<file path="config.mk">
export PLATFORM = ihp-sg13g2
export DESIGN_NAME = truth_table_capture
export DESIGN_NICKNAME = d
export VERILOG_FILES = /design/src/rtl/ttc_pkg.sv /design/src/rtl/truth_table_capture_first_set_idx.sv /design/src/rtl/truth_table_capture.sv
export SDC_FILE = /design/constraint.sdc
export NUM_CORES = 1
export LEC_CHECK = 0
export BUFFER_PORTS_ARGS = -buffer_cell sg13g2_buf_2
export CAP_MARGIN = 5
export CORE_MARGIN = 20
export CORE_UTILIZATION = 52
export DETAILED_ROUTE_END_ITERATION = 8
export PLACE_DENSITY = 0.87
export SYNTH_ARGS = -nofsm -noshare
export SYNTH_HDL_FRONTEND = slang
export SYNTH_SLANG_ARGS = --single-unit
</file>
<file path="constraint.sdc">
create_clock -name clk -period 1.74 [get_ports clk]
set_input_delay 0.261 -clock clk [delete_from_list [all_inputs] [get_ports clk]]
set_output_delay 0.261 -clock clk [all_outputs]
set_load 0.01 [all_outputs]
</file>
<file path="src/rtl/ttc_pkg.sv">
// Shared types and defaults for the exhaustive truth-table sweep checker.
package ttc_pkg;

  typedef enum logic [1:0] {
    IDLE  = 2'd0,
    RUN   = 2'd1,
    CHECK = 2'd2,
    DONE  = 2'd3
  } ttc_state_t;

  localparam int N_IN_DEFAULT   = 4;
  localparam int SETTLE_DEFAULT = 2;
  localparam int CNT_W          = 4;

endpackage

</file>
<file path="src/rtl/truth_table_capture_first_set_idx.sv">
// Priority encoder: index of the lowest set bit of vec, plus a valid flag.
module first_set_idx #(
  parameter int W  = 16,
  parameter int IW = 4
) (
  input  logic [W-1:0]  vec,
  output logic [IW-1:0] idx,
  output logic          vld
);

  // Scan from the top down so the lowest set bit is the last one written.
  always_comb begin
    idx = '0;
    vld = 1'b0;
    for (int i = W - 1; i >= 0; i--) begin
      if (vec[i]) begin
        idx = IW'(i);
        vld = 1'b1;
      end
    end
  end

endmodule

</file>
<file path="src/rtl/truth_table_capture.sv">
// Drives every input vector of a small combinational DUT, captures its output
// into a truth table, then compares against an expected table.
module truth_table_capture
  import ttc_pkg::*;
#(
  parameter int N_IN   = N_IN_DEFAULT,
  parameter int SETTLE = SETTLE_DEFAULT
) (
  input  logic                 clk,
  input  logic                 rst,
  input  logic                 start,
  input  logic [2**N_IN-1:0]   expected,
  input  logic                 dut_y,
  output logic [N_IN-1:0]      dut_in,
  output logic                 busy,
  output logic                 done,
  output logic [2**N_IN-1:0]   table_out,
  output logic                 pass,
  output logic [N_IN:0]        mismatch_count,
  output logic [N_IN-1:0]      first_fail_idx,
  output logic                 fail_valid
);

  localparam int DEPTH = 2**N_IN;

  ttc_state_t         state_q, state_d;
  logic [N_IN-1:0]    idx_q, idx_d;
  logic [CNT_W-1:0]   cnt_q, cnt_d;
  logic [DEPTH-1:0]   exp_q, exp_d;
  logic [DEPTH-1:0]   table_q, table_d;
  logic               pass_q, pass_d;
  logic [N_IN:0]      mcnt_q, mcnt_d;
  logic [N_IN-1:0]    ffi_q, ffi_d;
  logic               fval_q, fval_d;

  logic [DEPTH-1:0]   diff;
  logic [N_IN:0]      popcnt;
  logic [N_IN-1:0]    enc_idx;
  logic               enc_vld;
  logic               accept;
  logic               sample;

  assign diff   = table_q ^ exp_q;
  assign accept = start && ((state_q == IDLE) || (state_q == DONE));
  assign sample = (state_q == RUN) && (cnt_q == CNT_W'(SETTLE));

  first_set_idx #(
    .W  (DEPTH),
    .IW (N_IN)
  ) u_first_set_idx (
    .vec (diff),
    .idx (enc_idx),
    .vld (enc_vld)
  );

  always_comb begin
    popcnt = '0;
    for (int i = 0; i < DEPTH; i++) begin
      popcnt = popcnt + {{N_IN{1'b0}}, diff[i]};
    end
  end

  always_ff @(posedge clk or posedge rst) begin
    if (rst) begin
      state_q <= IDLE;
      idx_q   <= '0;
      cnt_q   <= '0;
      exp_q   <= '0;
      table_q <= '0;
      pass_q  <= 1'b0;
      mcnt_q  <= '0;
      ffi_q   <= '0;
      fval_q  <= 1'b0;
    end else begin
      state_q <= state_d;
      idx_q   <= idx_d;
      cnt_q   <= cnt_d;
      exp_q   <= exp_d;
      table_q <= table_d;
      pass_q  <= pass_d;
      mcnt_q  <= mcnt_d;
      ffi_q   <= ffi_d;
      fval_q  <= fval_d;
    end
  end

  always_comb begin
    state_d = state_q;
    case (state_q)
      IDLE, DONE: if (start) state_d = RUN;
      RUN:        if (sample && (idx_q == '1)) state_d = CHECK;
      CHECK:      state_d = DONE;
      default:    state_d = IDLE;
    endcase
  end

  // Datapath: sweep counters, table capture and result registration.
  always_comb begin
    idx_d   = idx_q;
    cnt_d   = cnt_q;
    exp_d   = exp_q;
    table_d = table_q;
    pass_d  = pass_q;
    mcnt_d  = mcnt_q;
    ffi_d   = ffi_q;
    fval_d  = fval_q;

    if (accept) begin
      idx_d   = '0;
      cnt_d   = '0;
      exp_d   = expected;
      table_d = '0;
      pass_d  = 1'b0;
      mcnt_d  = '0;
      ffi_d   = '0;
      fval_d  = 1'b0;
    end else if (state_q == RUN) begin
      cnt_d = cnt_q + CNT_W'(1);
      if (sample) begin
        table_d[idx_q] = dut_y;
        cnt_d          = '0;
        if (idx_q != '1) idx_d = idx_q + N_IN'(1);
      end
    end else if (state_q == CHECK) begin
      pass_d = ~enc_vld;
      mcnt_d = popcnt;
      ffi_d  = enc_idx;
      fval_d = enc_vld;
    end
  end

  always_comb begin
    dut_in         = (state_q == RUN) ? idx_q : '0;
    busy           = (state_q == RUN) || (state_q == CHECK);
    done           = (state_q == DONE);
    table_out      = table_q;
    pass           = pass_q;
    mismatch_count = mcnt_q;
    first_fail_idx = ffi_q;
    fail_valid     = fval_q;
  end

endmodule

</file>
==> impl_metrics.tcl, run 1 <==
set metrics [dict create \
    max-cap-violations 0 \
    rows 26 \
    required_ns 1.85 \
    cts_buffers 9 \
    io_buffers 52 \
    relSlewSlack 0.832 \
    grt_max_degree 9 \
    ctsHoldBuffers 0 \
    synthTopCellsByArea "dfrbpq_1 46%, mux2_1 9.3%, xnor2_1 7.2%" \
    fp.dieArea_mm2 0.0209 \
    finalCritPeriodShare 1.10 \
    use_metal3 0.110 \
    nNetsFinal 506 \
    metal4_usage 0.00197 \
    synthSimpleGateAreaFrac 0.222 \
    place_congestion 0.509 \
    fp.dieW_um 144 \
    crit_end "mismatch_count[3]" \
    initial_utilization 0.554 \
    hp-class "input port to register" \
    final_util 0.676 \
    final_layout_size_suffix_gt1_frac 0.159 \
    grt_pass1_wl_um 18700 \
    place_ws_ns -0.178 \
    syn_area_mm2 0.00567 \
    n_tap_cell 0 \
    synth.yosys.seq_area_share 0.458 \
    drtIter0Drc 191 \
    area_growth_pct 22.0 \
    tightest_slew_ns 0.421 \
    vias 2922 \
    busiest_layer "Metal2" \
    setup_viol 4 \
    first_pass_iters 4 \
    r2r_slack_ns -0.18 \
    synth_cell_types 29 \
    synth_xor_area_frac 0.0998 \
    worstSetupStartpoint "exp_q[13]" \
    synth.top_cell.area_share 0.458 \
    rr_worst_depth 12 \
    insertedDiodeCount 0 \
    drtAntennaViolNets 0 \
    clock_skew_ns 0.00670 \
    track_usage 0.0779 \
    grt_pass1_vias 2908 \
    hold_viol 0 \
    cts_tree "built" \
    grt_antenna_before_repair 0 \
    grt-ovfl-total 0 \
    wire_per_inst_um 24.0 \
    start_kind "register" \
    worst_slack_ns -0.177 \
    htree_levels 3 \
    grt_use_metal2 0.212 \
    dp_hpwl_um 9160 \
    final_max_slew_viol_count 0 \
    violations "setup timing" \
    finalNonFillerCells 491 \
    via_per_inst 5.95 \
    syn_avg_cell_area_um2 16.5 \
    status "complete, but fails checks" \
    synth-compound-area-share 0.107 \
    tns_ns -0.497 \
    clockBufferDepth 2 \
    dp_cells 464 \
    synth_comb_area_leader "simple AND/OR/NAND/NOR gates" \
    cts_root_buf "buf_4" \
    r2r-start "exp_q[13]" \
    ys_seq_elements 53 \
    synth_area_leader_cell "dfrbpq_1" \
    worstReg2RegEnd "mismatch_count[3]" \
    design.core.area_mm2 0.0102 \
    crit_path_end_kind "register" \
    clk_pin_slew_ns 0.05 \
    fanout_violations 0 \
    crit_path_max_fanout 3 \
    syn-num-nets 364 \
    die_h_um 144 \
    wirelength_um 11800 \
    synth_warnings 1 \
    arrival_ns 2.03 \
    fmax_ghz 0.522 \
    ios 53 \
    path_class "register to register" \
    cts.sinks 53 \
    clkLatencyLatePin_ns 0.24 \
    min_period_ns 1.92 \
    synthCells 344 \
    worstHoldStart "start" \
    synthMuxAreaShare 0.0928 \
    drcViolationCount 0 \
    rsz0062_at_grt "true" \
]
==> final cells by class <==
type	count	area, um2
Timing Repair Buffer	141	1130
Clock buffer	13	160
Inverter	8	43.5
Clock inverter	3	16.3
Fill cell	488	3320
Multi-Input combinational cell	273	2960
Sequential cell	53	2610
==> layout by cell type, fill, tap and decap left out, drive strengths merged, types with 11 or more instances in the layout <==
cell	instances
o21ai	26
xor2	11
inv	11
buf	154
nand3	19
a21oi	20
xnor2	28
nor2	19
mux2	29
and2	27
dfrbpq	53
nand2	37
nand2b	12
==> kinds of logic (layout without fill, tap and decap cells) <==
logic type | Yosys count | in the layout
compound gates | 61 | 61
buf+inv | 18 | 165
mux | 29 | 29
simple gates | 144 | 144
flops | 53 | 53
xor+xnor | 39 | 39
==> how the worst min path moves through the flow <==
stage	to	slack [ns]	cells after the start
global route	exp_q[14]	0.19	2
finish	state_q[1]	0.19	2
CTS	state_q[1]	0.19	2
floorplan	cnt_q[3]	0.27	1
global placement	mismatch_count[4]	0.27	2
detailed placement	mismatch_count[4]	0.28	2
==> sequential cells by signal, indices dropped and copies added, names as in the netlist <==
name	cells
cnt_q	4
exp_q	16
fail_valid	1
first_fail_idx	4
idx_q	4
mismatch_count	5
pass	1
state_q	2
table_out	16
==> timing repair <==
action | 4_1_cts | 5_1_grt
pin swaps | 22 | 17
setup endpoints to repair | 4 | 4
resized for setup | 3 | 5
setup buffers | 9 | 4
==> metal layers <==
metal	wire, um	up-vias	share of wire
Metal5	2	-	0.00017
Metal4	678	2	0.058
Metal3	4540	109	0.39
Metal2	6550	1294	0.56
Metal1	-	1517	-
==> cells in the mapped netlist, drive strengths merged <==
cell type / instances
dfrbpq: 53
nand2: 37
mux2: 29
xnor2: 28
and2: 27
o21ai: 26
a21oi: 20
nand3: 19
nor2: 19
nand2b: 12
xor2: 11
buf: 10
a21o: 8
inv: 8
nor2b: 7
nor3: 7
a22oi: 6
or3: 5
and4: 3
nand4: 2
or2: 2
a221oi: 1
and3: 1
nand3b: 1
nor4: 1
or4: 1
==> stage by stage <==
step / hold WS, ns / area [um2]
after floorplan: 0.270 / 5670
after global placement: 0.270 / 6640
after detailed placement: 0.277 / 6640
after CTS: 0.189 / 6890
after global routing: 0.188 / 6920
final: 0.194 / 6920
==> worst max-delay path: stages, from the launching register on <==
cell and delay [ns]:
dfrbpq_2 0.20, xnor2_1 0.11, buf_2 0.11, a21o_1 0.14
a22oi_1 0.10, o21ai_1 0.16, a22oi_1 0.16, o21ai_1 0.17
nand3_1 0.15, a22oi_1 0.10, a21o_1 0.13, mux2_1 0.17
o21ai_1 0.08
Power of run 1 is left out: the tool's default activity adds up to more than one toggle a clock period on the data nets, which glitch-free logic cannot reach.
==> inputs of run 2 (changes only) <==
- ABC_AREA: unset -> 1
==> impl_metrics.tcl, run 2 <==
set metrics [dict create \
    clkLatencyLatePin_ns 0.23 \
    tightest_slew_ns 0.249 \
    wirelength_um 13300 \
    grt_pass1_vias 3284 \
    required_ns 1.86 \
    syn-num-nets 434 \
    ys.flop_type "dfrbpq_1" \
    min_period_ns 2.04 \
    violations "setup timing" \
    track_usage 0.0866 \
    hold_slack_ns 0.211 \
    fp.dieArea_mm2 0.0213 \
    die_h_um 146 \
    drtIter0Drc 325 \
    synth_warnings 1 \
    via_per_inst 6.02 \
    synth_cell_types 22 \
    final_cell_mix "88 x buf_1, 63 x inv_1, 62 x buf_2, 53 x nor2_1, 46 x dfrbpq_1" \
    hp-class "input port to register" \
    cts.sinks 53 \
    crit_path_end_kind "register" \
    hold_viol 0 \
    area_growth_pct 23.4 \
    initial_utilization 0.540 \
    finalCritPeriodShare 1.17 \
    io_buffers 52 \
    final_layout_size_suffix_gt1_frac 0.192 \
    cts_tree "built" \
    nNetsFinal 588 \
    path_class "register to register" \
    design.core.area_mm2 0.0108 \
    fp.dieW_um 146 \
    layout.area.seq_mm2 0.00261 \
    syn_area_mm2 0.00582 \
    synth_common_cells "62 x inv_1, 55 x nor2_1, 53 x dfrbpq_1" \
    rows 27 \
    place_congestion 0.505 \
    synthCells 414 \
    clk_pin_slew_ns 0.05 \
    ios 53 \
    htree_levels 3 \
    final_max_slew_viol_count 0 \
    rsz0062_at_grt "true" \
    final_util 0.666 \
    cts_root_buf "buf_4" \
    fanout_violations 0 \
    wire_per_inst_um 23.3 \
    max-cap-violations 0 \
    clock_skew_ns 0.00664 \
    synth.top_cell.area_share 0.446 \
    grt_antenna_before_repair 0 \
    synthTopCellsByArea "dfrbpq_1 45%, nand3_1 7.0%, nor2_1 6.9%" \
    status "complete, but fails checks" \
    clockBufferDepth 2 \
    drtAntennaViolNets 0 \
    first_pass_iters 5 \
    tns_ns -1.50 \
    final_common_cell "buf_1" \
    fmax_ghz 0.489 \
    place_ws_ns -0.208 \
    n_tap_cell 0 \
    cts_buffers 9 \
    synth.yosys.seq_area_share 0.446 \
    ys_seq_elements 53 \
    syn_avg_cell_area_um2 14.1 \
    relSlewSlack 0.901 \
    yosysMostFrequentCell "inv_1" \
    worst_slack_ns -0.303 \
    dr_wl_metal4_um 1250 \
    crit_path_max_fanout 3 \
    setup_viol 6 \
    insertedDiodeCount 0 \
    grt_pass1_wl_um 20900 \
    grt-ovfl-total 0 \
    start_kind "register" \
    drcViolationCount 0 \
    multiInputGateArea_mm2 0.00283 \
    dp_hpwl_um 9870 \
    vias 3425 \
    arrival_ns 2.16 \
    grt_max_degree 9 \
    metal2_length_um 7160 \
    synth_area_leader_cell "dfrbpq_1" \
    dr_wl_metal3_um 4870 \
    fill_cells 505 \
]
-- run 2: cell count changes after synthesis, moves of 6 or more --
cell / change
nor2_1: +36
nand2b_1: -10
and2_1: -26
nand3_1: +26
a21oi_1: +9
mux2_1: -14
inv_1: +54
a21o_1: -7
a22oi_1: +7
xor2_1: -6
nand2_2: +11
nor2b_1: +9
-- run 2: cells by family (layout without fill, tap and decap cells) --
family | count (synthesis) | in the layout | share of synthesized area
AO/OA/AOI/OAI | 68 | 68 | 0.112
XOR/XNOR | 30 | 30 | 0.0748
buffers and inverters | 75 | 230 | 0.0742
flip-flops | 53 | 53 | 0.446
multiplexers | 16 | 16 | 0.0502
AND/OR/NAND/NOR | 172 | 172 | 0.243
-- run 2: metal layers --
layer / vias to the layer above / global-route usage / share of wire
Metal2: 1539 / 0.237 / 0.54
Metal3: 201 / 0.114 / 0.37
Metal1: 1685 / - / -
Metal4: 0 / 0.0128 / 0.094
Metal5: - / 0 / 0
-- run 2: cell type report --
type,count,share of cell area
multi-input cells,286,0.393
flip-flops and latches,53,0.363
repair buffers,151,0.170
inverters,67,0.0525
clock buffers,9,0.0182
clock inverters,3,0.00227
-- run 2: worst paths after layout --
path                                    from                 to  slack (ns)  cells after the start
max                                 exp_q[5]  mismatch_count[3]       -0.30                     19
min                              expected[2]           exp_q[2]        0.21                      2
max reg2reg                         exp_q[5]  mismatch_count[3]       -0.30                     19
min reg2reg                mismatch_count[3]  mismatch_count[3]        0.30                      2
max in group asynchronous                rst           exp_q[8]        0.93                      4
min in group asynchronous                rst      table_out[11]        0.35                      2
-- run 2: critical path, cell delays in order, from the launching register on --
cell	delay [ns]
dfrbpq_2	0.20
xnor2_1	0.15
buf_1	0.12
inv_2	0.05
nand2_2	0.04
nand2_2	0.05
xnor2_1	0.13
inv_1	0.08
nand3_1	0.16
nand2_2	0.08
nand2_2	0.07
nand3_1	0.07
nand3_1	0.12
nand3_1	0.08
nand3_1	0.10
o21ai_1	0.16
nand2_1	0.10
nand2_1	0.05
nand3_1	0.07
nand2_1	0.04
-- run 2: stage by stage --
stage                     instances  cell area (um2)
after floorplan                 414             5820
after global placement          515             6660
after detailed placement        515             6660
after CTS                       569             7150
after global routing            569             7180
final                           569             7180
-- run 2: timing repair --
action | 4_1_cts | 5_1_grt
setup buffers | 42 | 9
resized for setup | 13 | 10
pin swaps | 18 | 13
endpoints found under the setup margin | 5 | 11
hold buffers | 0 | 0
Power of run 2 is left out for the same reason.
==> inputs of run 3 (changes only) <==
==> constraint.sdc (replaced) <==
create_clock -name clk -period 1.74 [get_ports clk]
set_input_delay 0.087 -clock clk [delete_from_list [all_inputs] [get_ports clk]]
set_output_delay 0.087 -clock clk [all_outputs]
set_load 0.01 [all_outputs]
==> impl_metrics.tcl, run 3 (synthesis gave the netlist of run 2 again) <==
set metrics [dict create \
    grt-ovfl-total 0 \
    clk_pin_slew_ns 0.05 \
    finalInstanceArea_mm2 0.00718 \
    worstHoldStart "expected[6]" \
    track_usage 0.0864 \
    path_class "register to register" \
    place_congestion 0.504 \
    clockBufferDepth 2 \
    ios 53 \
    cts_root_buf "buf_4" \
    worstReg2RegEnd "first_fail_idx[0]" \
    required_ns 1.85 \
    critPathTopFamily "buffers and inverters" \
    cts.sinks 53 \
    cts_tree "built" \
    cts_buffers 9 \
    fmax_ghz 0.485 \
    via_per_inst 5.98 \
    die_h_um 146 \
    rows 27 \
    hold-path-cell-count 2 \
    clock_skew_ns 0.00561 \
    drtAntennaViolNets 0 \
    hp-class "input port to register" \
    arrival_ns 2.18 \
    rr_worst_depth 22 \
    n_tap_cell 0 \
    worst_slack_ns -0.322 \
    final_layout_size_suffix_gt1_frac 0.180 \
    io_buffers 52 \
    wirelength_um 13600 \
    rsz0062_at_grt "true" \
    wire_per_inst_um 23.8 \
    final_max_slew_viol_count 0 \
    crit_path_end_kind "register" \
    path_cells "xnor2_1 -> buf_1 -> buf_1 -> buf_1 -> buf_1 -> buf_1 -> buf_1 -> buf_1 -> buf_1 -> buf_1 -> buf_1 -> buf_1 -> buf_1 -> buf_1 -> buf_1 -> buf_1 -> buf_2 -> a21oi_2 -> o21ai_1 -> a21oi_1 -> o21ai_1 -> o21ai_1" \
    final_cell_mix "95 x buf_1, 64 x inv_1, 57 x buf_2, 54 x nor2_1, 46 x dfrbpq_1" \
    r2r_slack_ns -0.32 \
    fanout_violations 0 \
    drtIter0Drc 287 \
    multiInputGateArea_mm2 0.00283 \
    fill_cells 532 \
    insertedDiodeCount 0 \
    fp.dieW_um 146 \
    setup_viol 6 \
    min_to "exp_q[6]" \
    place_area_mm2 0.00665 \
    crit_top_cell "buf_1" \
    cpMaxStageDelayCell "dfrbpq_2" \
    design.core.area_mm2 0.0108 \
    grt_antenna_before_repair 0 \
    htree_levels 3 \
    tightest_slew_ns 0.279 \
    fp.dieArea_mm2 0.0213 \
    hold_slack_ns 0.0368 \
    path_buf_inv 16 \
    finalCritPeriodShare 1.18 \
    area_growth_pct 23.3 \
    initial_utilization 0.540 \
    grt_max_degree 9 \
    drcViolationCount 0 \
    status "complete, but fails checks" \
    nNetsFinal 590 \
    first_pass_iters 4 \
    r2r-start "exp_q[5]" \
    hold_viol 0 \
    layout.area.seq_mm2 0.00261 \
    min_period_ns 2.06 \
    grt_pass1_wl_um 20900 \
    vias 3414 \
    dp_hpwl_um 9560 \
    relSlewSlack 0.889 \
    final_common_cell "buf_1" \
    crit_path_max_fanout 3 \
    start_kind "register" \
    max-cap-violations 0 \
    clkLatencyLatePin_ns 0.23 \
    slowest_delay_ns 0.20 \
    violations "setup timing" \
    grt_pass1_vias 3200 \
]
-- run 3: cell types whose count changed in the layout (fill, tap and decap cells not counted), sizes merged --
cell	previous run	this run
buf	160	162
-- run 3: what timing repair did --
item                       4_1_cts  5_1_grt
setup buffers                   43        3
gates resized for setup         12        5
hold buffers                     0        0
setup endpoints to repair        5        6
pin swaps                       16       16
-- run 3: cell type report --
cell class / count / share of cell area
Multi-Input combinational cell: 286 / 0.394
Clock inverter: 3 / 0.00227
Inverter: 67 / 0.0523
Clock buffer: 9 / 0.0182
Timing Repair Buffer: 153 / 0.170
Sequential cell: 53 / 0.363
-- run 3: how the worst max path moves through the flow --
stage                  start                end  slack [ns]  cells after the start
3_5_place_dp   table_out[13]  mismatch_count[2]       -0.19                     16
6_report            exp_q[5]  first_fail_idx[0]       -0.32                     22
4_1_cts             exp_q[5]  mismatch_count[3]       -0.12                     18
3_3_place_gp        exp_q[5]  mismatch_count[3]       -0.03                     19
2_1_floorplan  table_out[13]  mismatch_count[3]        0.04                     16
5_1_grt             exp_q[1]  mismatch_count[3]       -0.49                     17
-- run 3: layer usage --
| metal | track usage | wire [um] | up-vias |
|---|---|---|---|
| Metal2 | 0.240 | 7210 | 1518 |
| Metal3 | 0.113 | 5050 | 209 |
| Metal5 | 0 | 0 | - |
| Metal4 | 0.00995 | 1340 | 0 |
| Metal1 | - | - | 1687 |
-- run 3: per-stage QoR --
step                setup slack (ns)  utilization  TNS, ns  cells
global placement             -0.0328        0.617  -0.0787    514
floorplan                     0.0390            -        0    414
finish                        -0.322        0.666    -1.52    571
global route                  -0.487        0.666    -2.52    571
CTS                           -0.124        0.663   -0.561    568
detailed placement            -0.194        0.617   -0.763    514
Power of run 3 is left out for the same reason.
